The PDK used here is IHP SG13G2 with a modified .lib file: the timing, capacitance and power values were changed, while the .lef, .gds and wire RC files are unchanged. All results below are for the modified .lib, and differ from what the original PDK gives.

### src/rtl/dcache_resp_trace_ctrl_if.sv
// Bundles the DCache response scope signals and the outgoing trace packet
// port. The master side produces responses and consumes packets; the slave
// side is the capture controller.
interface dcache_resp_trace_ctrl_if #(
    parameter int TS_W = 16
);
    // DCache response scope
    logic            resp_valid;
    logic            resp_miss;
    logic [31:0]     resp_addr;
    logic            resp_has_data;
    logic [31:0]     resp_rdata;
    logic [6:0]      resp_id;
    logic [4:0]      resp_cmd;
    logic [1:0]      resp_size;

    // Trace packet port toward the funnel
    logic            pkt_valid;
    logic            pkt_ready;
    logic            pkt_type;
    logic [TS_W-1:0] pkt_ts;
    logic [31:0]     pkt_addr;
    logic [31:0]     pkt_data;
    logic [6:0]      pkt_id;
    logic [4:0]      pkt_cmd;
    logic            pkt_miss;
    logic [1:0]      pkt_size;

    modport master (
        output resp_valid, resp_miss, resp_addr, resp_has_data,
               resp_rdata, resp_id, resp_cmd, resp_size,
        output pkt_ready,
        input  pkt_valid, pkt_type, pkt_ts, pkt_addr, pkt_data,
               pkt_id, pkt_cmd, pkt_miss, pkt_size
    );

    modport slave (
        input  resp_valid, resp_miss, resp_addr, resp_has_data,
               resp_rdata, resp_id, resp_cmd, resp_size,
        input  pkt_ready,
        output pkt_valid, pkt_type, pkt_ts, pkt_addr, pkt_data,
               pkt_id, pkt_cmd, pkt_miss, pkt_size
    );
endinterface

### src/rtl/dcache_resp_trace_ctrl.sv
// Capture scheduler for hart-0 DCache response scope signals.
// Filters each response, timestamps it, buffers it in a small FIFO and
// drains it as trace packets. When the FIFO overflows, dropped events are
// counted and a single overflow marker carrying the drop count is queued
// ahead of any later event, so packet order always matches capture order.
module dcache_resp_trace_ctrl #(
    parameter int DEPTH = 4,   // FIFO entries, power of two, >= 2
    parameter int TS_W  = 16   // timestamp width
) (
    input  logic                          clock,
    input  logic                          reset,
    input  logic                          en,
    input  logic                          filt_miss_only,
    input  logic [31:0]                   filt_cmd_mask,
    dcache_resp_trace_ctrl_if.slave       bus,
    output logic [15:0]                   drop_total,
    output logic                          busy
);

    localparam int PTR_W = (DEPTH > 1) ? $clog2(DEPTH) : 1;
    localparam int CNT_W = PTR_W + 1;

    typedef enum logic {
        ST_IDLE = 1'b0,
        ST_OVF  = 1'b1
    } state_t;

    typedef struct packed {
        logic            typ;
        logic [TS_W-1:0] ts;
        logic [31:0]     addr;
        logic [31:0]     data;
        logic [6:0]      id;
        logic [4:0]      cmd;
        logic            miss;
        logic [1:0]      size;
    } entry_t;

    // Free-running timestamp
    logic [TS_W-1:0]  ts_q;

    // FIFO storage and bookkeeping
    entry_t           mem [DEPTH];
    logic [PTR_W-1:0] wr_ptr_q;
    logic [PTR_W-1:0] rd_ptr_q;
    logic [CNT_W-1:0] count_q;
    logic             full;
    logic             empty;
    logic             pop;

    // Overflow tracking
    state_t           state_q;
    state_t           state_d;
    logic [15:0]      pend_q;
    logic [15:0]      pend_d;
    logic             push;
    logic             push_marker;
    logic             drop;

    logic             cap;
    entry_t           event_entry;
    entry_t           marker_entry;
    entry_t           push_entry;
    entry_t           head;

    // Full/empty come from the registered count only, so a same-cycle pop
    // never makes room for a push.
    assign full  = (count_q == CNT_W'(DEPTH));
    assign empty = (count_q == '0);
    assign pop   = ~empty & bus.pkt_ready;

    assign cap = en & bus.resp_valid & filt_cmd_mask[bus.resp_cmd]
               & (~filt_miss_only | bus.resp_miss);

    always_comb begin
        event_entry      = '0;
        event_entry.typ  = 1'b0;
        event_entry.ts   = ts_q;
        event_entry.addr = bus.resp_addr;
        event_entry.data = bus.resp_has_data ? bus.resp_rdata : 32'h0;
        event_entry.id   = bus.resp_id;
        event_entry.cmd  = bus.resp_cmd;
        event_entry.miss = bus.resp_miss;
        event_entry.size = bus.resp_size;
    end

    // Marker carries only its timestamp and the pending drop count.
    always_comb begin
        marker_entry      = '0;
        marker_entry.typ  = 1'b1;
        marker_entry.ts   = ts_q;
        marker_entry.addr = {16'h0, pend_q};
    end

    assign push_entry = push_marker ? marker_entry : event_entry;

    // Timestamp counter, wraps naturally at 2^TS_W
    // NOTE: sequential state uses non-blocking assignments so every flop
    // samples pre-edge values regardless of block evaluation order.
    always_ff @(posedge clock or posedge reset) begin
        if (reset) begin
            ts_q <= '0;
        end else begin
            ts_q <= ts_q + 1'b1;
        end
    end

    // Capture decision: push event, push marker, or drop into the pending count
    // NOTE: every output of this block gets a default first so no path
    // leaves a signal unassigned and infers a latch.
    always_comb begin
        state_d     = state_q;
        pend_d      = pend_q;
        push        = 1'b0;
        push_marker = 1'b0;
        drop        = 1'b0;
        unique case (state_q)
            ST_IDLE: begin
                if (cap) begin
                    if (!full) begin
                        push = 1'b1;
                    end else begin
                        drop    = 1'b1;
                        pend_d  = 16'd1;
                        state_d = ST_OVF;
                    end
                end
            end
            ST_OVF: begin
                if (full) begin
                    if (cap) begin
                        drop   = 1'b1;
                        pend_d = (pend_q == 16'hFFFF) ? pend_q : pend_q + 16'd1;
                    end
                end else begin
                    // Marker takes the free slot; a capture arriving now
                    // cannot also be queued, so it opens a new drop run.
                    push        = 1'b1;
                    push_marker = 1'b1;
                    if (cap) begin
                        drop   = 1'b1;
                        pend_d = 16'd1;
                    end else begin
                        pend_d  = 16'd0;
                        state_d = ST_IDLE;
                    end
                end
            end
            default: begin
                state_d = ST_IDLE;
                pend_d  = 16'd0;
            end
        endcase
    end

    // Overflow state and pending drop count
    always_ff @(posedge clock or posedge reset) begin
        if (reset) begin
            state_q <= ST_IDLE;
            pend_q  <= 16'd0;
        end else begin
            state_q <= state_d;
            pend_q  <= pend_d;
        end
    end

    // Sticky saturating drop counter
    always_ff @(posedge clock or posedge reset) begin
        if (reset) begin
            drop_total <= 16'd0;
        end else if (drop && drop_total != 16'hFFFF) begin
            drop_total <= drop_total + 16'd1;
        end
    end

    // FIFO pointers and occupancy
    always_ff @(posedge clock or posedge reset) begin
        if (reset) begin
            wr_ptr_q <= '0;
            rd_ptr_q <= '0;
            count_q  <= '0;
        end else begin
            if (push) begin
                wr_ptr_q <= wr_ptr_q + 1'b1;
            end
            if (pop) begin
                rd_ptr_q <= rd_ptr_q + 1'b1;
            end
            unique case ({push, pop})
                2'b10:   count_q <= count_q + CNT_W'(1);
                2'b01:   count_q <= count_q - CNT_W'(1);
                default: count_q <= count_q;
            endcase
        end
    end

    // FIFO storage write
    // NOTE: the storage array has no reset; packet outputs are masked by
    // pkt_valid, so stale contents are never visible.
    always_ff @(posedge clock) begin
        if (push) begin
            mem[wr_ptr_q] <= push_entry;
        end
    end

    // Head entry is held until popped, which keeps outputs stable under
    // backpressure; forcing zero when empty gives all-zero outputs in reset.
    assign head = empty ? '0 : mem[rd_ptr_q];

    assign bus.pkt_valid = ~empty;
    assign bus.pkt_type  = head.typ;
    assign bus.pkt_ts    = head.ts;
    assign bus.pkt_addr  = head.addr;
    assign bus.pkt_data  = head.data;
    assign bus.pkt_id    = head.id;
    assign bus.pkt_cmd   = head.cmd;
    assign bus.pkt_miss  = head.miss;
    assign bus.pkt_size  = head.size;

    assign busy = ~empty | (state_q == ST_OVF);

endmodule

### src/flat_wrapper.sv
// flat-port wrapper written by rule: the top's interface ports become plain ports
module dcache_resp_trace_ctrl_flat 
#(
    parameter int DEPTH = 4,                                      
    parameter int TS_W  = 16                     
)
  (clock, reset, en, filt_miss_only, filt_cmd_mask, drop_total, busy, bus_resp_valid, bus_resp_miss, bus_resp_addr, bus_resp_has_data, bus_resp_rdata, bus_resp_id, bus_resp_cmd, bus_resp_size, bus_pkt_ready, bus_pkt_valid, bus_pkt_type, bus_pkt_ts, bus_pkt_addr, bus_pkt_data, bus_pkt_id, bus_pkt_cmd, bus_pkt_miss, bus_pkt_size);
  dcache_resp_trace_ctrl_if #(.TS_W(TS_W)) bus_i ();
  input  logic clock;
  input  logic reset;
  input  logic en;
  input  logic filt_miss_only;
  input  logic [31:0] filt_cmd_mask;
  output logic [15:0] drop_total;
  output logic busy;
  input wire logic [$bits(bus_i.resp_valid)-1:0] bus_resp_valid;
  input wire logic [$bits(bus_i.resp_miss)-1:0] bus_resp_miss;
  input wire logic [$bits(bus_i.resp_addr)-1:0] bus_resp_addr;
  input wire logic [$bits(bus_i.resp_has_data)-1:0] bus_resp_has_data;
  input wire logic [$bits(bus_i.resp_rdata)-1:0] bus_resp_rdata;
  input wire logic [$bits(bus_i.resp_id)-1:0] bus_resp_id;
  input wire logic [$bits(bus_i.resp_cmd)-1:0] bus_resp_cmd;
  input wire logic [$bits(bus_i.resp_size)-1:0] bus_resp_size;
  input wire logic [$bits(bus_i.pkt_ready)-1:0] bus_pkt_ready;
  output wire logic [$bits(bus_i.pkt_valid)-1:0] bus_pkt_valid;
  output wire logic [$bits(bus_i.pkt_type)-1:0] bus_pkt_type;
  output wire logic [$bits(bus_i.pkt_ts)-1:0] bus_pkt_ts;
  output wire logic [$bits(bus_i.pkt_addr)-1:0] bus_pkt_addr;
  output wire logic [$bits(bus_i.pkt_data)-1:0] bus_pkt_data;
  output wire logic [$bits(bus_i.pkt_id)-1:0] bus_pkt_id;
  output wire logic [$bits(bus_i.pkt_cmd)-1:0] bus_pkt_cmd;
  output wire logic [$bits(bus_i.pkt_miss)-1:0] bus_pkt_miss;
  output wire logic [$bits(bus_i.pkt_size)-1:0] bus_pkt_size;
  assign bus_i.resp_valid = bus_resp_valid;
  assign bus_i.resp_miss = bus_resp_miss;
  assign bus_i.resp_addr = bus_resp_addr;
  assign bus_i.resp_has_data = bus_resp_has_data;
  assign bus_i.resp_rdata = bus_resp_rdata;
  assign bus_i.resp_id = bus_resp_id;
  assign bus_i.resp_cmd = bus_resp_cmd;
  assign bus_i.resp_size = bus_resp_size;
  assign bus_i.pkt_ready = bus_pkt_ready;
  assign bus_pkt_valid = bus_i.pkt_valid;
  assign bus_pkt_type = bus_i.pkt_type;
  assign bus_pkt_ts = bus_i.pkt_ts;
  assign bus_pkt_addr = bus_i.pkt_addr;
  assign bus_pkt_data = bus_i.pkt_data;
  assign bus_pkt_id = bus_i.pkt_id;
  assign bus_pkt_cmd = bus_i.pkt_cmd;
  assign bus_pkt_miss = bus_i.pkt_miss;
  assign bus_pkt_size = bus_i.pkt_size;
  dcache_resp_trace_ctrl #(.DEPTH(DEPTH), .TS_W(TS_W)) u_core (.clock(clock), .reset(reset), .en(en), .filt_miss_only(filt_miss_only), .filt_cmd_mask(filt_cmd_mask), .bus(bus_i), .drop_total(drop_total), .busy(busy));
endmodule
### config.mk
export PLATFORM = ihp-sg13g2
export DESIGN_NAME = dcache_resp_trace_ctrl_flat
export DESIGN_NICKNAME = d
export VERILOG_FILES = /design/src/rtl/dcache_resp_trace_ctrl_if.sv /design/src/rtl/dcache_resp_trace_ctrl.sv /design/src/flat_wrapper.sv
export SDC_FILE = /design/constraint.sdc
export NUM_CORES = 1
export LEC_CHECK = 0
export BUFFER_PORTS_ARGS = -buffer_cell sg13g2_buf_2
export CORE_ASPECT_RATIO = 0.75
export CORE_MARGIN = 25
export CORE_UTILIZATION = 54
export CTS_CLUSTER_SIZE = 6
export DETAILED_ROUTE_END_ITERATION = 10
export LIB_FILES = /design/modified/sg13g2_stdcell_typ_1p20V_25C.lib
export PLACE_DENSITY = 0.9
export SKIP_LAST_GASP = 1
export SLEW_MARGIN = 20
export SYNTH_ARGS = -nofsm -noshare
export SYNTH_HDL_FRONTEND = slang
export SYNTH_SLANG_ARGS = --single-unit
### constraint.sdc
create_clock -name clock -period 1.96 [get_ports clock]
set_clock_uncertainty 0.15 [all_clocks]
set_input_delay 0.392 -clock clock [delete_from_list [all_inputs] [get_ports clock]]
set_output_delay 0.392 -clock clock [all_outputs]
set_load 0.01 [all_outputs]
### ihp-sg13g2_excerpts/config.mk
# Some lines of ihp-sg13g2/config.mk
# The design's config.mk overrides what is set with ?=.
export DONT_USE_CELLS += \
sg13g2_lgcp_1 \
sg13g2_sighold \
sg13g2_slgcp_1 \
sg13g2_dfrbp_2
export IO_PLACER_V ?= Metal2
export IO_PLACER_H ?= Metal3
export CORE_MARGIN ?= 17.5
export PLACE_DENSITY ?= 0.65
export MIN_ROUTING_LAYER    ?= Metal2
export MAX_ROUTING_LAYER    ?= Metal5
### ihp-sg13g2_excerpts/tech.lef
# Some lines of ihp-sg13g2/lef/sg13g2_tech.lef
LAYER Metal1
  TYPE ROUTING ;
  DIRECTION HORIZONTAL ;
  PITCH 0.42 ;
  WIDTH 0.16 ;
END Metal1
LAYER Metal2
  TYPE ROUTING ;
  DIRECTION VERTICAL ;
  PITCH 0.48 ;
  WIDTH 0.20 ;
END Metal2
LAYER Metal3
  TYPE ROUTING ;
  DIRECTION HORIZONTAL ;
  PITCH 0.42 ;
  WIDTH 0.20 ;
END Metal3
LAYER Metal4
  TYPE ROUTING ;
  DIRECTION VERTICAL ;
  PITCH 0.48 ;
  WIDTH 0.20 ;
END Metal4
LAYER Metal5
  TYPE ROUTING ;
  DIRECTION HORIZONTAL ;
  PITCH 0.42 ;
  WIDTH 0.20 ;
END Metal5
# Some lines of ihp-sg13g2/lef/sg13g2_stdcell.lef
SITE CoreSite
  CLASS CORE ;
  SIZE 0.48 BY 3.78 ;
END CoreSite
### ihp-sg13g2_excerpts/setRC.tcl
# Some lines of ihp-sg13g2/setRC.tcl
# Resistance in kohm and capacitance in pF, per um of wire. Final timing uses extracted values instead.
set_layer_rc -layer Metal2 -resistance 2.53519E-03 -capacitance 1.69121E-04
set_layer_rc -layer Metal3 -resistance 1.54329E-03 -capacitance 1.82832E-04
set_layer_rc -layer Metal4 -resistance 6.31424E-04 -capacitance 1.66454E-04
set_layer_rc -layer Metal5 -resistance 6.84051E-04 -capacitance 8.57431E-05
set_wire_rc -signal -resistance 2.07259E-03 -capacitance 1.73072E-04
set_wire_rc -clock -resistance 2.48603E-03 -capacitance 1.44812E-04
### ihp-sg13g2_excerpts/modified/cells.lib
/* modified .lib (not the original values) */
/* An excerpt, not the whole library; the values are the modified ones that the flow read. Cells:
   for some kinds of gate, the type with the most total area after synthesis of run 1. It also
   covers part of the worst setup path after layout of run 1. Some of that path's arcs have their
   delay table, with only the index points near the path's slews and loads. Of an arc's conditions,
   only those that set its delay on the path are kept. Further tables are examples, with their first
   few index points only. Other cells, attributes and tables are omitted. */
/* /design/modified/sg13g2_stdcell_typ_1p20V_25C.lib (modified) */
library (sg13g2_stdcell_typ_1p20V_25C) {
  delay_model : table_lookup;
  capacitive_load_unit (1,pf);
  leakage_power_unit : "1pW";
  time_unit : "1ns";
  voltage_unit : "1V";
  nom_voltage : 1.2;
  power_lut_template (POWER_7x7ds1) {
    variable_1 : input_transition_time;
    variable_2 : total_output_net_capacitance;
  }
  lu_table_template (TIMING_DELAY_7x7ds1) {
    variable_1 : input_net_transition;
    variable_2 : total_output_net_capacitance;
  }
  power_lut_template (passive_POWER_7x1ds1) {
    variable_1 : input_transition_time;
  }
  cell (sg13g2_a22oi_1) {
    area : 10.8486;
    cell_leakage_power : 184.69;
    pin (Y) {
      direction : "output";
      function : "!((A1*A2)+(B1*B2))";
      timing () {
        related_pin : "A2";
        timing_sense : negative_unate;
        timing_type : combinational;
        when : "(A1 * B1)";
        cell_fall (TIMING_DELAY_7x7ds1) {
          index_1 ("0.0186, 0.0966, 0.174, 0.3294");
          index_2 ("0.001, 0.0234");
          values ( \
            "0.0570911, 0.169155", \
            "0.0927139, 0.213207", \
            "0.116949, 0.251746", \
            "0.151579, 0.315478" \
          );
        }
      }
      internal_power () {
        related_pin : "B2";
        rise_power (POWER_7x7ds1) {
          index_1 ("0.0186, 0.0966, 0.174");
          index_2 ("0.001, 0.0234, 0.039");
          values ( \
            "0.00391559, 0.00428533, 0.00426748", \
            "0.00351489, 0.00394318, 0.0040346", \
            "0.00359419, 0.00391381, 0.0039009" \
          );
        }
      }
    }
    pin (A1) {
      direction : "input";
      capacitance : 0.00375537;
      rise_capacitance : 0.00372749;
      fall_capacitance : 0.00378325;
    }
    pin (A2) {
      direction : "input";
      capacitance : 0.00374578;
      rise_capacitance : 0.00380794;
      fall_capacitance : 0.00368364;
    }
    pin (B1) {
      direction : "input";
      capacitance : 0.00367582;
      rise_capacitance : 0.00384181;
      fall_capacitance : 0.00350985;
    }
    pin (B2) {
      direction : "input";
      capacitance : 0.00364862;
      rise_capacitance : 0.00372534;
      fall_capacitance : 0.00357192;
    }
  }
  cell (sg13g2_and2_1) {
    area : 9.072;
    cell_leakage_power : 169.26;
    pin (X) {
      direction : "output";
      function : "(A*B)";
      timing () {
        related_pin : "A";
        timing_sense : positive_unate;
        timing_type : combinational;
        cell_rise (TIMING_DELAY_7x7ds1) {
          index_1 ("0.0186, 0.0966");
          index_2 ("0.001, 0.0234");
          values ( \
            "0.0643086, 0.13103", \
            "0.0955326, 0.163198" \
          );
        }
      }
    }
    pin (A) {
      direction : "input";
      capacitance : 0.00239001;
      rise_capacitance : 0.00239171;
      fall_capacitance : 0.0023883;
    }
    pin (B) {
      direction : "input";
      capacitance : 0.00238395;
      rise_capacitance : 0.00243413;
      fall_capacitance : 0.00233378;
    }
  }
  cell (sg13g2_buf_1) {
    area : 7.2576;
    cell_leakage_power : 143.412;
    pin (X) {
      direction : "output";
      function : "A";
      timing () {
        related_pin : "A";
        timing_sense : positive_unate;
        timing_type : combinational;
        cell_fall (TIMING_DELAY_7x7ds1) {
          index_1 ("0.0186, 0.0966");
          index_2 ("0.0234, 0.039, 0.0648, 0.108");
          values ( \
            "0.0917073, 0.121358, 0.170143, 0.251724", \
            "0.120816, 0.150522, 0.199346, 0.280938" \
          );
        }
      }
    }
    pin (A) {
      direction : "input";
      capacitance : 0.0026708;
      rise_capacitance : 0.00270542;
      fall_capacitance : 0.00263618;
    }
  }
  cell (sg13g2_dfrbpq_1) {
    area : 48.9888;
    cell_leakage_power : 413.518;
    pin (Q) {
      direction : "output";
      function : "IQ";
      timing () {
        related_pin : "CLK";
        timing_sense : non_unate;
        timing_type : rising_edge;
        cell_fall (TIMING_DELAY_7x7ds1) {
          index_1 ("0.0186, 0.0966");
          index_2 ("0.001, 0.0234");
          values ( \
            "0.191313, 0.259306", \
            "0.237949, 0.306098" \
          );
        }
      }
    }
    pin (CLK) {
      direction : "input";
      capacitance : 0.00354519;
      rise_capacitance : 0.00380077;
      fall_capacitance : 0.00324701;
      internal_power () {
        rise_power (passive_POWER_7x1ds1) {
          index_1 ("0.0186, 0.0966, 0.174");
          values ( \
            "0.0153551, 0.0148181, 0.0148548" \
          );
        }
      }
    }
    pin (D) {
      direction : "input";
      capacitance : 0.00181711;
      rise_capacitance : 0.0018042;
      fall_capacitance : 0.00183004;
    }
    pin (RESET_B) {
      direction : "input";
      capacitance : 0.00651092;
      rise_capacitance : 0.00652364;
      fall_capacitance : 0.00650033;
    }
    ff (IQ,IQN) {
      clear : "RESET_B'";
      clocked_on : "CLK";
      next_state : "D";
    }
  }
  cell (sg13g2_inv_1) {
    area : 5.4432;
    cell_leakage_power : 85.0543;
    pin (Y) {
      direction : "output";
      function : "!(A)";
      timing () {
        related_pin : "A";
        timing_sense : negative_unate;
        timing_type : combinational;
        cell_rise (TIMING_DELAY_7x7ds1) {
          index_1 ("0.0186, 0.0966, 0.174");
          index_2 ("0.001, 0.0234");
          values ( \
            "0.020976, 0.0865948", \
            "0.0406301, 0.129927", \
            "0.0504485, 0.164251" \
          );
        }
      }
    }
    pin (A) {
      direction : "input";
      capacitance : 0.00298215;
      rise_capacitance : 0.00303597;
      fall_capacitance : 0.00292834;
    }
  }
  cell (sg13g2_mux4_1) {
    area : 38.1024;
    cell_leakage_power : 650.965;
    pin (X) {
      direction : "output";
      function : "(A0*(!S0*!S1))+(A1*(S0*!S1))+(A2*(!S0*S1))+(A3*(S0*S1))";
      timing () {
        related_pin : "A0";
        timing_sense : positive_unate;
        timing_type : combinational;
        cell_rise (TIMING_DELAY_7x7ds1) {
          index_1 ("0.0186, 0.0966, 0.174");
          index_2 ("0.001, 0.0234, 0.039");
          values ( \
            "0.133368, 0.21066, 0.254278", \
            "0.165333, 0.242755, 0.28639", \
            "0.192063, 0.270405, 0.31406" \
          );
        }
      }
      internal_power () {
        related_pin : "S1";
        rise_power (POWER_7x7ds1) {
          index_1 ("0.0186, 0.0966, 0.174");
          index_2 ("0.001, 0.0234, 0.039");
          values ( \
            "0.00706465, 0.00734889, 0.0073923", \
            "0.00734338, 0.00768766, 0.00771027", \
            "0.00760173, 0.00786212, 0.00793052" \
          );
        }
      }
    }
    pin (A0) {
      direction : "input";
      capacitance : 0.00314411;
      rise_capacitance : 0.00319324;
      fall_capacitance : 0.00309498;
    }
    pin (A1) {
      direction : "input";
      capacitance : 0.00311851;
      rise_capacitance : 0.00316462;
      fall_capacitance : 0.0030724;
    }
    pin (A2) {
      direction : "input";
      capacitance : 0.00314259;
      rise_capacitance : 0.00318976;
      fall_capacitance : 0.00309541;
    }
    pin (A3) {
      direction : "input";
      capacitance : 0.00321238;
      rise_capacitance : 0.00325823;
      fall_capacitance : 0.00316651;
    }
    pin (S0) {
      direction : "input";
      capacitance : 0.00932112;
      rise_capacitance : 0.0111086;
      fall_capacitance : 0.0075336;
    }
    pin (S1) {
      direction : "input";
      capacitance : 0.0056704;
      rise_capacitance : 0.00573283;
      fall_capacitance : 0.00560796;
    }
  }
  cell (sg13g2_nand2_1) {
    area : 7.2576;
    cell_leakage_power : 111.306;
    pin (Y) {
      direction : "output";
      function : "!(A*B)";
    }
    pin (A) {
      direction : "input";
      capacitance : 0.00294365;
      rise_capacitance : 0.00298619;
      fall_capacitance : 0.0029011;
    }
    pin (B) {
      direction : "input";
      capacitance : 0.00303768;
      rise_capacitance : 0.00315795;
      fall_capacitance : 0.0029174;
    }
  }
  cell (sg13g2_nand2b_2) {
    area : 14.5152;
    pin (Y) {
      direction : "output";
      function : "!(!A_N*B)";
      timing () {
        related_pin : "B";
        timing_sense : negative_unate;
        timing_type : combinational;
        cell_rise (TIMING_DELAY_7x7ds1) {
          index_1 ("0.174, 0.3294");
          index_2 ("0.001, 0.0468");
          values ( \
            "0.0585817, 0.200248", \
            "0.0717177, 0.2646" \
          );
        }
      }
    }
    pin (A_N) {
      direction : "input";
      capacitance : 0.00224367;
      rise_capacitance : 0.00227673;
      fall_capacitance : 0.00221063;
    }
    pin (B) {
      direction : "input";
      capacitance : 0.00572797;
      rise_capacitance : 0.00582255;
      fall_capacitance : 0.0056334;
    }
  }
  cell (sg13g2_nor2_1) {
    area : 7.2576;
    pin (Y) {
      direction : "output";
      function : "!(A+B)";
      timing () {
        related_pin : "A";
        timing_sense : negative_unate;
        timing_type : combinational;
        cell_rise (TIMING_DELAY_7x7ds1) {
          index_1 ("0.0966, 0.174");
          index_2 ("0.001, 0.0234, 0.039");
          values ( \
            "0.0721717, 0.224444, 0.323533", \
            "0.0863148, 0.254316, 0.354669" \
          );
        }
      }
    }
    pin (A) {
      direction : "input";
      capacitance : 0.00316231;
      rise_capacitance : 0.00313267;
      fall_capacitance : 0.00319195;
    }
    pin (B) {
      direction : "input";
      capacitance : 0.00303582;
      rise_capacitance : 0.00311248;
      fall_capacitance : 0.00295915;
    }
  }
  cell (sg13g2_nor2b_1) {
    area : 9.072;
    cell_leakage_power : 140.679;
    pin (Y) {
      direction : "output";
      function : "!(A+!B_N)";
    }
    pin (A) {
      direction : "input";
      capacitance : 0.00304042;
      rise_capacitance : 0.00311728;
      fall_capacitance : 0.00296356;
    }
    pin (B_N) {
      direction : "input";
      capacitance : 0.00235657;
      rise_capacitance : 0.00238798;
      fall_capacitance : 0.00232517;
    }
  }
  cell (sg13g2_o21ai_1) {
    area : 9.072;
    cell_leakage_power : 89.9144;
    pin (Y) {
      direction : "output";
      function : "!((A1+A2)*B1)";
      timing () {
        related_pin : "B1";
        timing_sense : negative_unate;
        timing_type : combinational;
        when : "(!A1 * A2)";
        cell_rise (TIMING_DELAY_7x7ds1) {
          index_1 ("0.0186, 0.0966");
          index_2 ("0.001, 0.0234, 0.039");
          values ( \
            "0.0225417, 0.0893222, 0.13429", \
            "0.0429931, 0.12664, 0.172586" \
          );
        }
      }
    }
    pin (A1) {
      direction : "input";
      capacitance : 0.00330412;
      rise_capacitance : 0.0033949;
      fall_capacitance : 0.00321334;
    }
    pin (A2) {
      direction : "input";
      capacitance : 0.00327379;
      rise_capacitance : 0.00345699;
      fall_capacitance : 0.00309059;
    }
    pin (B1) {
      direction : "input";
      capacitance : 0.00314544;
      rise_capacitance : 0.00323363;
      fall_capacitance : 0.00305725;
    }
  }
  cell (sg13g2_or4_1) {
    area : 14.5152;
    cell_leakage_power : 106.734;
    pin (X) {
      direction : "output";
      function : "(A+B+C+D)";
      timing () {
        related_pin : "A";
        timing_sense : positive_unate;
        timing_type : combinational;
        cell_rise (TIMING_DELAY_7x7ds1) {
          index_1 ("0.0186, 0.0966");
          index_2 ("0.001, 0.0234, 0.039");
          values ( \
            "0.0709275, 0.144051, 0.190445", \
            "0.116162, 0.189124, 0.235534" \
          );
        }
      }
    }
    pin (A) {
      direction : "input";
      capacitance : 0.00279488;
      rise_capacitance : 0.0028091;
      fall_capacitance : 0.00278065;
    }
    pin (B) {
      direction : "input";
      capacitance : 0.00269692;
      rise_capacitance : 0.00273483;
      fall_capacitance : 0.00265902;
    }
    pin (C) {
      direction : "input";
      capacitance : 0.00266154;
      rise_capacitance : 0.0027166;
      fall_capacitance : 0.00260649;
    }
    pin (D) {
      direction : "input";
      capacitance : 0.00257287;
      rise_capacitance : 0.0026855;
      fall_capacitance : 0.00246025;
    }
  }
  cell (sg13g2_tiehi) {
    area : 7.2576;
    cell_leakage_power : 37.743;
    pin (L_HI) {
      direction : "output";
      function : "1";
    }
  }
  cell (sg13g2_xnor2_1) {
    area : 14.5152;
    cell_leakage_power : 245.406;
    pin (Y) {
      direction : "output";
      function : "!(A^B)";
      timing () {
        related_pin : "A";
        timing_sense : non_unate;
        timing_type : combinational;
        cell_rise (TIMING_DELAY_7x7ds1) {
          index_1 ("0.0186, 0.0966, 0.174");
          index_2 ("0.001, 0.0234, 0.039");
          values ( \
            "0.0527642, 0.180823, 0.268057", \
            "0.0794797, 0.212026, 0.299613", \
            "0.0960758, 0.238976, 0.32732" \
          );
        }
      }
    }
    pin (A) {
      direction : "input";
      capacitance : 0.00668993;
      rise_capacitance : 0.00672943;
      fall_capacitance : 0.00665043;
    }
    pin (B) {
      direction : "input";
      capacitance : 0.00605509;
      rise_capacitance : 0.00608044;
      fall_capacitance : 0.00602974;
    }
  }
}
(results with the modified .lib)
# Cells and area after synthesis of run 1, for the excerpt's cell types
[synth_cells_by_type]
columns = ["cell_type", "count", "total_area_um2"]
rows = [
  ["dfrbpq_1", 440, 21555.1],
  ["mux4_1", 103, 3924.5],
  ["a22oi_1", 233, 2527.7],
  ["o21ai_1", 248, 2249.9],
  ["and2_1", 142, 1288.2],
  ["nor2b_1", 133, 1206.6],
  ["nand2_1", 158, 1146.7],
  ["buf_1", 156, 1132.2],
  ["xnor2_1", 28, 406.4],
  ["nor2_1", 18, 130.6],
  ["inv_1", 15, 81.6],
  ["or4_1", 2, 29.0],
  ["tiehi", 1, 7.3],
  ["other types (23)", 446, 6408.5],
  ["total", 2123, 42094.3],
]

# Worst setup path after layout of run 1, arc by arc
# Extracted parasitics: loads include the wires, and delays are computed at the effective capacitance, not at the whole load.
[layout_launch]
path_type = "reg2reg"
launch_clk_at_ns = 0.2776
[layout_path_arcs]
columns = ["cell_type", "pins", "edges", "input_wire_delay_ns", "in_slew_ns", "load_pF", "arc_delay_ns"]
rows = [
  ["dfrbpq_1", "CLK->Q", "rise->fall", 0.0000, 0.0221, 0.0110, 0.2238],
  ["buf_1", "A->X", "fall->fall", 0.0001, 0.0524, 0.0411, 0.1375],
  ["nor2_1", "A->Y", "fall->rise", 0.0006, 0.1122, 0.0080, 0.1235],
  ["nand2_1", "B->Y", "rise->fall", 0.0001, 0.0988, 0.0314, 0.2443],
  ["nand2b_2", "B->Y", "fall->rise", 0.0005, 0.2527, 0.0364, 0.1942],
  ["buf_1", "A->X", "rise->rise", 0.0005, 0.1655, 0.0282, 0.1544],
  ["buf_1", "A->X", "rise->rise", 0.0002, 0.1032, 0.0544, 0.2016],
  ["buf_1", "A->X", "rise->rise", 0.0007, 0.1922, 0.0466, 0.2028],
  ["a22oi_1", "A2->Y", "rise->fall", 0.0013, 0.1660, 0.0070, 0.1503],
  ["o21ai_1", "B1->Y", "fall->rise", 0.0001, 0.0942, 0.0044, 0.0548],
]
[layout_path_end]
arrival_ns = 1.9689
required_ns = 1.9281
setup_slack_ns = -0.0408

(results with the modified .lib)
==> results of run 1 <==
critical path: stages (launching register included):
cell	delay [ns]
sg13g2_dfrbpq_1	0.22
sg13g2_buf_1	0.14
sg13g2_nor2_1	0.12
sg13g2_nand2_1	0.24
sg13g2_nand2b_2	0.19
sg13g2_buf_1	0.15
sg13g2_buf_1	0.20
sg13g2_buf_1	0.20
sg13g2_a22oi_1	0.15
sg13g2_o21ai_1	0.05
through the flow:
stage               hold WS (ns)  setup WS (ns)
finish                     0.178        -0.0407
global placement           0.174         -0.249
detailed placement         0.185         -0.297
CTS                        0.115        -0.0285
floorplan                  0.160        0.00624
global route               0.135        -0.0837
power groups by stage:
stage | Sequential (mW) | Clock (mW) | Combinational (mW)
6_report | 21.1 | 13.1 | 10.9
5_1_grt | 21.2 | 13.4 | 11.6
4_1_cts | 21.0 | 13.1 | 10.8
3_5_place_dp | 21.1 | 0 | 10.5
3_3_place_gp | 21.0 | 0 | 10.2
2_1_floorplan | 20.6 | 0 | 7.04
metal layers:
metal | global-route usage (%) | up-vias | routed length [µm]
Metal1 | - | 9438 | -
Metal2 | 30.9 | 9763 | 54600
Metal4 | 1.32 | 20 | 8770
Metal5 | 0 | - | 93
Metal3 | 17.0 | 1183 | 40300
cell usage after synthesis:
library cell,number
sg13g2_and4_1,3
sg13g2_nor3_1,17
sg13g2_nand2_1,158
sg13g2_mux2_1,183
sg13g2_nor4_1,10
sg13g2_nand3_1,51
sg13g2_or3_2,1
sg13g2_tiehi,1
sg13g2_xnor2_1,28
sg13g2_nand3b_1,2
sg13g2_nand4_1,15
sg13g2_buf_1,156
sg13g2_buf_8,27
sg13g2_or3_1,2
sg13g2_o21ai_1,248
sg13g2_buf_2,54
sg13g2_a22oi_1,233
sg13g2_nor2b_1,133
sg13g2_mux4_1,103
sg13g2_or4_1,2
sg13g2_buf_16,1
sg13g2_a221oi_1,3
sg13g2_xor2_1,7
sg13g2_and2_1,142
sg13g2_nor2_1,18
sg13g2_a21oi_1,22
sg13g2_and4_2,1
sg13g2_dfrbpq_1,440
sg13g2_nor2_2,2
sg13g2_nand2b_1,17
sg13g2_nor4_2,1
sg13g2_a21o_1,7
sg13g2_and3_1,8
sg13g2_inv_1,15
sg13g2_or2_1,1
sg13g2_buf_4,11
sequential cells by signal, summed over array words and instances, names as in the netlist:
register / count
u_core.pend_q: 16
u_core.drop_total: 16
u_core.mem: 384
u_core.state_q: 1
u_core.rd_ptr_q: 2
u_core.count_q: 3
u_core.ts_q: 16
u_core.wr_ptr_q: 2
cells in the final DEF (no fill, tap or decap), drive strengths merged, types with 2 or more instances in the layout:
master  count
buf       712
and2      142
nor3       17
a21oi      22
nand4      15
mux2      183
tiehi     384
or4         2
a22oi     233
o21ai     248
dfrbpq    440
a21o        7
nor2       20
xor2        7
or3         3
nor2b     133
mux4      103
nor4       11
and3        8
nand3      51
nand3b      2
nand2     158
xnor2      28
nand2b     17
and4        4
inv        16
a221oi      3
how the worst max path moves through the flow:
stage / start / endpoint / slack [ns] / depth (start not counted)
2_1_floorplan: bus_resp_cmd[2] / u_core.mem[0][47] / 0.006 / 11
3_3_place_gp: bus_resp_cmd[2] / u_core.drop_total[10] / -0.25 / 11
3_5_place_dp: bus_resp_cmd[2] / u_core.mem[2][70] / -0.30 / 11
4_1_cts: u_core.count_q[1] / bus_pkt_addr[8] / -0.03 / 8
5_1_grt: u_core.pend_q[3] / u_core.pend_q[13] / -0.08 / 7
6_report: u_core.count_q[0] / u_core.mem[2][27] / -0.04 / 9
timing repair:
item | CTS | global route
pin swaps | 1 | 14
gates resized for setup | 18 | 51
endpoints found under the setup margin | 86 | 235
setup buffers | 1 | 18
final cells by class:
| type | count | area, µm² | share of cell area, % |
|---|---|---|---|
| timing repair buffer | 615 | 6690 | 12.5 |
| clock buffer | 97 | 4400 | 8.21 |
| inverter | 15 | 85.3 | 0.159 |
| clock inverter | 1 | 10.9 | 0.0203 |
| sequential | 440 | 21600 | 40.2 |
| tie | 384 | 2790 | 5.20 |
| multi-input combinational | 1418 | 18100 | 33.7 |
kinds of logic after synthesis:
kind of cell / after synthesis / share of synthesized area [%]
buffers and inverters: 264 / 6.05
muxes: 286 / 17.2
DFF: 440 / 51.2
xor gates and xnor gates: 35 / 1.21
other: 1 / 0.0172
AOI/OAI and AO/OA: 513 / 12.1
and+or+nand+nor: 584 / 12.2
==> implementation parameters, run 1 <==
Parameter                              Value

Synth
  Area share of the leading cell type in the synthesized netlist    51.2%
  Library cell occupying the most area in the post-synthesis netlist    sg13g2_dfrbpq_1
  Ranking of synthesized cells by area    sg13g2_dfrbpq_1 (51%), sg13g2_mux4_1 (9.3%), sg13g2_mux2_1 (7.9%)
  Post-synthesis sequential element count    440
  Cell area after synthesis    between 0.04 and 0.05 mm²
  Average size of a mapped cell    slightly below 20 µm²
  Cell count after synthesis    between 2,000 and 2,500
  Fraction of the yosys area taken by sequential cells    roughly 51%
  Number of distinct library cells after synthesis    36
  Count of yosys warnings during synthesis    1

Floorplan
  Die ar.    around 0.11 mm²
  Width of the die    between 300 and 400 µm
  Core footprint    0.0766 mm²
  Die height    ~290 µm
  Number of placed I/O pins    ~230
  TAP cells    0
  Starting utilization of the core area    about 55%
  FP Rows    63

STA
  Worst setup slack after layout    -0.0407 ns
  Fin crit period    ~2.0 ns
  Worst relative slew slack    between 80% and 90%
  Final period utilization    102%
  Worst-Margin Slew    between 0.3 and 0.4 ns
  Max-fanout violation count    1
  Unrepaired setup endpoints after global routing    true
  Final Hold Viols    0
  Endpoints failing setup    14
  Setup TNS    -0.243 ns
  Number of pins exceeding their max-slew limit in the final report    0
  Max frequency    500 MHz

Final layout
  Fill count    3,025
  Non-filler cells in the finished layout    just under 3,000
  Total inserted antenna cells    0
  Final standard cell utilization of the core    70.0%
  Layout-stage area growth over the synthesis result    27.3%
  Layout net count    approximately 3,000
  Post-route standard cell area excluding fillers    between 0.05 and 0.06 mm²
  Share of layout cells above drive strength 1    ~18%

Pwr
  PwrDens    841 mW/mm²
  Power spent charging and discharging nets    9.65 mW
  Clock Power Share    29.0%
  Combinational Power Share    about 24%
  Sw frac    a little over a fifth
  Part of the total power dissipated in sequential elements    between 40% and 50%
  Internal Pwr Total    35.4 mW
  Maximum vdd ir drop    ~0.016 V
  Leakage dissipation    1640 nW
  Total power    between 40 and 50 mW

Clock network
  Worst-case clock buffer depth    3
  # clock sinks    440
  Clock edge transition at the registers on the reported setup and hold paths    0.02 ns
  Number of H-tree levels    4
  Cts bufs inserted    slightly above 90
  Buffer type at the clock tree root    sg13g2_buf_16
  Clock latency of the later-clocked register in the worst-skew pair    0.28 ns
  Quantity of hold-fixing buffers added after cts    0
  CTS tree    built

Global routing
  Remaining Overflow, GRT    0
  First-pass GRT wire length    153,000 µm
  Number of global-route vias before repair    20,100
  Largest net degree at the start of global routing    17
  Number of antenna violations at the first check in global routing    0
  Aggregate global-route resource usage    11.9%

Detailed routing
  Routed len/inst    roughly 35 µm
  1st-pass router iterations    6
  Antenna violation net count after detailed routing    0
  Via density per instance    between 6 and 7
  Detailed-route DRC error count    0
  Final wirelength    ~100,000 µm
  Initial detailed-routing violation count    approximately 1,900
  Total vias in the final route    20,400

Worst hold path
  Path class of the lowest-slack min-delay path    primary input to register
  Cells on Worst Hold Path    3
  Hold Startpoint    bus_resp_addr[20]
  Hold Path Sink    u_core.mem[1][67]

Place
  Estimated wirelength of the detail-placed design    73,600 µm
  Area after DPL    between 0.04 and 0.05 mm²
  Number of buffer cells added on primary ports    about 230
  Routability cong.    0.518
  Total placed cells including tap cells    around 2,900

Setup path
  Reg-to-reg slack, setup    -0.04 ns
  Startpoint class of the critical path    register
  Arrival time at the worst endpoint    1.97 ns
  Maximum fanout count along the critical path    8
  Worst Path Class, Setup    register to register
  Launch instance of the worst register-to-register path    u_core.count_q[0]
  Worst reg2reg path endpoint    u_core.mem[2][27]
  Crit path required time    roughly 1.9 ns
  Depth of the most critical reg-to-reg path    9
  Endpoint class of the critical path    register

Status
  Result of the run    finished, violations left
  Violations in the final reports    max-fanout violations, negative setup slack

Run
  Number of violations of the max-capacitance limit    0
Note: power is estimated with default switching activity, not from simulation.
==> run 2: changes to the inputs <==
BUFFER_PORTS_ARGS = not set   (was -buffer_cell sg13g2_buf_2)
CORE_UTILIZATION = 57   (was 54)
DONT_BUFFER_PORTS = 1   (was not set)
(results with the modified .lib)
==> implementation parameters, run 2 (synthesis results as in run 1) <==
Parameter                              Value

Status
  Result of the run    finished, violations left
  Violations in the final reports    max-fanout violations

STA
  Worst relative slew slack    a little under nine tenths
  Fin crit period    around 1.9 ns
  Max-fanout violation count    1
  Max frequency    523 MHz
  Final period utilization    97.6%
  Setup TNS    0 ns
  Endpoints failing setup    0
  Final hold slack    between 0.07 and 0.08 ns
  Unrepaired setup endpoints after global routing    true
  Number of pins exceeding their max-slew limit in the final report    0
  Final Hold Viols    0
  Worst-Margin Slew    0.358 ns

Setup path
  Arrival time at the worst endpoint    ~1.9 ns
  Buffers and inverters on the worst path    2
  Startpoint class of the critical path    primary input
  Startpoint of the worst setup timing path    bus_resp_cmd[3]
  Worst reg2reg path endpoint    u_core.pend_q[14]
  Cell class contributing the biggest share of worst-path delay    simple AND/OR/NAND/NOR gates
  Slowest library cell on the worst path    sg13g2_or4_1
  Critical Path, Cell by Cell    mux4_1 > nor3_1 > or4_1 > buf_1 > nor4_2 > buf_4 > nand4_1 > xnor2_1
  Number of stages on the worst setup path    8
  Launch instance of the worst register-to-register path    u_core.pend_q[4]
  Crit path required time    approximately 1.9 ns
  Reg-to-reg slack, setup    roughly 0.11 ns
  Maximum fanout count along the critical path    9
  Endpoint class of the critical path    register
  Depth of the most critical reg-to-reg path    7
  Worst path max stage delay    0.30 ns
  Worst Path Class, Setup    primary input to register
  Critical Path Sink    u_core.drop_total[3]

Detailed routing
  Total vias in the final route    just under 20,000
  Routed len/inst    36.8 µm
  1st-pass router iterations    5
  Final wirelength    approximately 100,000 µm
  Initial detailed-routing violation count    1,738
  Detailed-route DRC error count    0
  Antenna violation net count after detailed routing    0
  Via density per instance    slightly above 7

Clock network
  Worst-case clock buffer depth    3
  CTS tree    built
  # clock sinks    440
  Number of H-tree levels    4
  Cts bufs inserted    a little over 90
  Clock edge transition at the registers on the reported setup and hold paths    around 0.020 ns
  Buffer type at the clock tree root    sg13g2_buf_16
  Clock latency of the later-clocked register in the worst-skew pair    between 0.2 and 0.3 ns

Floorplan
  Die ar.    0.104 mm²
  FP Rows    slightly above 60
  Starting utilization of the core area    about three fifths
  TAP cells    0
  Die height    about 290 µm
  Width of the die    364 µm
  Number of placed I/O pins    232
  Core footprint    a little over 0.07 mm²

Final layout
  Layout-stage area growth over the synthesis result    20.2%
  Highest-count cells in the layout ignoring fill and taps    sg13g2_dfrbpq_1 (436), sg13g2_tiehi (384), sg13g2_o21ai_1 (248)
  Layout net count    approximately 2,800
  Post-route standard cell area excluding fillers    ~0.05 mm²
  Number of flip-flops under the largest register name    384
  Most common cell after layout, fill and taps aside    sg13g2_dfrbpq_1
  Biggest register    u_core.mem
  Share of layout cells above drive strength 1    10.2%
  Total inserted antenna cells    0
  Non-filler cells in the finished layout    ~2,700

Worst hold path
  Hold Startpoint    bus_resp_id[1]
  Path class of the lowest-slack min-delay path    primary input to register

Place
  Number of buffer cells added on primary ports    0
  Total placed cells including tap cells    between 2,000 and 3,000
  Area after DPL    between 0.04 and 0.05 mm²
  Estimated wirelength of the detail-placed design    71,400 µm
  Routability cong.    0.513

Global routing
  Aggregate global-route resource usage    about 12%
  Largest net degree at the start of global routing    34
  Metal4 Resource Use GR    ~1.0%
  Number of antenna violations at the first check in global routing    0
  First-pass GRT wire length    147,000 µm
  GRT busiest layer    Metal2
  Number of global-route vias before repair    19,000
  Global Route Metal3 Usage    around 17%
  Metal2 usage in global routing    between 30% and 40%
  Remaining Overflow, GRT    0

Pwr
  Part of the total power dissipated in sequential elements    around half
  Total power    between 40 and 50 mW
  Internal Pwr Total    between 30 and 40 mW
  Power spent charging and discharging nets    about 9 mW
  Clock Power Share    29.8%
  Leakage dissipation    ~1500 nW
  Maximum vdd ir drop    between 0.009 and 0.01 V
  PwrDens    approximately 860 mW/mm²
  Sw frac    21.2%
  Combinational Power Share    ~22%

Run
  Number of violations of the max-capacitance limit    0
## run 2: cell count changes in the layout (fill, tap and decap cells not counted), moves of 2 or more
cell | before | now
sg13g2_buf_4 | 21 | 42
sg13g2_dfrbpq_2 | 1 | 4
sg13g2_nor4_2 | 3 | 1
sg13g2_buf_2 | 303 | 82
sg13g2_and2_2 | 0 | 3
sg13g2_nor4_1 | 8 | 10
sg13g2_buf_16 | 104 | 97
sg13g2_dfrbpq_1 | 439 | 436
sg13g2_nor3_1 | 11 | 17
sg13g2_buf_8 | 77 | 37
sg13g2_and2_1 | 142 | 139
sg13g2_nor3_2 | 6 | 0
## run 2: routing by layer
layer   wire length (µm)  vias up  share of wire [%]
Metal3             39500     1266                 39
Metal4              8770       29                8.8
Metal1                 -     8949                  -
Metal2             51700     9374                 52
Metal5               180        -               0.18
## run 2: cell type report
type / count / area, µm²
clock inverters: 1 / 10.9
tie cells: 384 / 2790
multi-input cells: 1418 / 18000
repair buffers: 368 / 3730
fillers: 2927 / 21600
clock buffers: 97 / 4400
inverters: 15 / 85.3
flip-flops and latches: 440 / 21600
## run 2: worst min-delay path by stage
stage                                    to  slack [ns]  cells after the start
final                      u_core.mem[1][9]        0.08                      2
after global routing       u_core.mem[1][9]        0.05                      2
after CTS                 u_core.mem[1][14]        0.04                      2
after detailed placement  u_core.mem[1][95]        0.18                      2
after global placement    u_core.mem[1][95]        0.19                      2
after floorplan           u_core.mem[1][95]        0.16                      2
## run 2: metrics by stage
| step | worst slack, ns | utilization, % |
|---|---|---|
| 2_1_floorplan | 0.00624 | - |
| 3_3_place_gp | -0.243 | 63.8 |
| 4_1_cts | 0.000429 | 70.0 |
| 3_5_place_dp | -0.264 | 63.8 |
| 5_1_grt | -0.00359 | 70.1 |
| 6_report | 0.0477 | 70.1 |
## run 2: power by group through the flow
stage	Combinational, mW	Clock (mW)	Sequential [mW]
after global routing	10.2	13.4	21.2
after CTS	9.52	13.0	21.0
after global placement	8.98	0	20.9
final	9.61	13.0	21.1
after detailed placement	9.24	0	21.1
after floorplan	7.04	0	20.6
## run 2: what timing repair did
action / 4_1_cts / 5_1_grt
setup buffers: 2 / 3
resized for setup: 11 / 18
hold endpoints to repair: 0 / 0
hold buffers: 0 / 0
pin swaps: 1 / 6
endpoints found under the setup margin: 81 / 110
==> run 3: changes to the inputs <==
CELL_PAD_IN_SITES_DETAIL_PLACEMENT = 1   (was not set)
CELL_PAD_IN_SITES_GLOBAL_PLACEMENT = 2   (was not set)
CORE_UTILIZATION = 40   (was 57)
PLACE_DENSITY = 0.89   (was 0.9)
(results with the modified .lib)
==> implementation parameters, run 3 (synthesis results as in run 1) <==
Parameter                              Value

Place
  Number of buffer cells added on primary ports    0
  Area after DPL    0.0464 mm²
  Estimated wirelength of the detail-placed design    slightly below 80,000 µm
  Total placed cells including tap cells    2,635
  Routability cong.    just under 0.5

Detailed routing
  Routed len/inst    about 38 µm
  Initial detailed-routing violation count    approximately 1,000
  Total vias in the final route    about 18,000
  Final wirelength    104,000 µm
  1st-pass router iterations    5
  Via density per instance    ~6.6
  Antenna violation net count after detailed routing    0
  Detailed-route DRC error count    0

Setup path
  Crit path required time    about 1.9 ns
  Worst Path Class, Setup    register to register
  Startpoint class of the critical path    register
  Maximum fanout count along the critical path    8
  Endpoint class of the critical path    register
  Arrival time at the worst endpoint    1.82 ns

STA
  Final Hold Viols    0
  Fin crit period    around 1.8 ns
  Unrepaired setup endpoints after global routing    true
  Number of pins exceeding their max-slew limit in the final report    0
  Worst relative slew slack    a little over four fifths
  Endpoints failing setup    0
  Worst-Margin Slew    between 0.3 and 0.4 ns
  Final period utilization    roughly 94%
  Max-fanout violation count    1
  Max frequency    544 MHz
  Final hold slack    between 0.07 and 0.08 ns

Pwr
  PwrDens    860 mW/mm²
  Maximum vdd ir drop    0.0187 V
  Leakage dissipation    roughly 2500 nW

Floorplan
  Number of placed I/O pins    roughly 230
  Die height    approximately 330 µm
  FP Rows    73
  Die ar.    ~0.14 mm²
  Starting utilization of the core area    between 40% and 50%
  Width of the die    between 400 and 500 µm
  TAP cells    0
  Core footprint    about 0.10 mm²

Clock network
  Clock edge transition at the registers on the reported setup and hold paths    around 0.020 ns
  Clock latency of the later-clocked register in the worst-skew pair    around 0.29 ns
  CTS tree    built
  Number of H-tree levels    4
  Buffer type at the clock tree root    sg13g2_buf_16
  Worst-case clock buffer depth    3
  Cts bufs inserted    slightly above 90
  # clock sinks    440

Final layout
  Non-filler cells in the finished layout    roughly 2,700
  Most common cell after layout, fill and taps aside    sg13g2_dfrbpq_1
  Share of layout cells above drive strength 1    a little over a tenth
  Biggest register    u_core.mem
  Total inserted antenna cells    0
  Layout-stage area growth over the synthesis result    21.3%
  Highest-count cells in the layout ignoring fill and taps    sg13g2_dfrbpq_1 (438), sg13g2_tiehi (384), sg13g2_o21ai_1 (248)
  Area occupied by registers    between 0.02 and 0.025 mm²
  Fill count    around 6,500
  Layout net count    roughly 2,900
  Final standard cell utilization of the core    about half
  Area of the multi-input gates    between 0.015 and 0.02 mm²
  Number of flip-flops under the largest register name    ~380
  Post-route standard cell area excluding fillers    0.0511 mm²

Global routing
  Number of antenna violations at the first check in global routing    0
  Largest net degree at the start of global routing    34
  First-pass GRT wire length    around 160,000 µm
  Number of global-route vias before repair    slightly below 20,000
  Remaining Overflow, GRT    0
  Aggregate global-route resource usage    a little under a tenth

Status
  Result of the run    finished, violations left
  Violations in the final reports    max-fanout violations

Run
  Number of violations of the max-capacitance limit    0

Worst hold path
  Path class of the lowest-slack min-delay path    primary input to register
## run 3: final cells by class
class,instances,share of cell area (%)
Tie cell,384,5.46
Inverter,15,0.167
Multi-Input combinational cell,1418,35.3
Clock inverter,1,0.0213
Timing Repair Buffer,389,8.23
Sequential cell,440,42.2
Clock buffer,97,8.61
## run 3: repair_timing
item	CTS	global route
hold buffers	0	0
setup buffers	8	3
pin swaps	2	3
resized for setup	21	24
setup endpoints to repair	106	128
## run 3: path summary, 6_finish.rpt
path | cells past startpoint | from | slack [ns] | to
max | 11 | u_core.count_q[1] | 0.12 | u_core.drop_total[6]
min | 2 | bus_resp_cmd[2] | 0.07 | u_core.mem[1][5]
max reg2reg | 11 | u_core.count_q[1] | 0.12 | u_core.drop_total[6]
min reg2reg | 2 | u_core.mem[1][95] | 0.19 | u_core.mem[1][95]
max in group asynchronous | 3 | reset | 1.00 | u_core.count_q[2]
min in group asynchronous | 1 | reset | 0.17 | u_core.drop_total[1]
## run 3: stage by stage
stage / worst slack, ns / power (mW) / TNS, ns
6_report: 0.122 / 43.9 / 0
5_1_grt: -0.00584 / 45.3 / -0.00584
4_1_cts: -0.0161 / 44.0 / -0.0161
3_5_place_dp: -0.341 / 30.6 / -58.63
3_3_place_gp: -0.324 / 30.3 / -51.00
2_1_floorplan: 0.00624 / 27.7 / 0
## run 3: power breakdown
part / total, mW / switching [mW] / internal, mW
Sequential: 21.0 / 0.969 / 20.0
Clock: 13.2 / 3.74 / 9.42
Combinational: 9.75 / 4.61 / 5.14
Total: 43.9 / 9.32 / 34.6
## run 3: worst max-delay path, stage by stage, from the launching register on
cell,delay [ns]
sg13g2_dfrbpq_2,0.24
sg13g2_or2_1,0.15
sg13g2_buf_1,0.07
sg13g2_buf_1,0.07
sg13g2_o21ai_1,0.14
sg13g2_o21ai_1,0.09
sg13g2_buf_1,0.08
sg13g2_nor4_2,0.16
sg13g2_buf_4,0.15
sg13g2_buf_8,0.07
sg13g2_nand4_1,0.18
sg13g2_xnor2_1,0.13
## run 3: per-layer routing
layer | routed length [µm] | vias to the layer above | global-route usage, %
Metal3 | 44300 | 346 | 14.8
Metal5 | 0 | - | 0
Metal1 | - | 8995 | -
Metal2 | 57400 | 8865 | 24.0
Metal4 | 2400 | 0 | 0.138
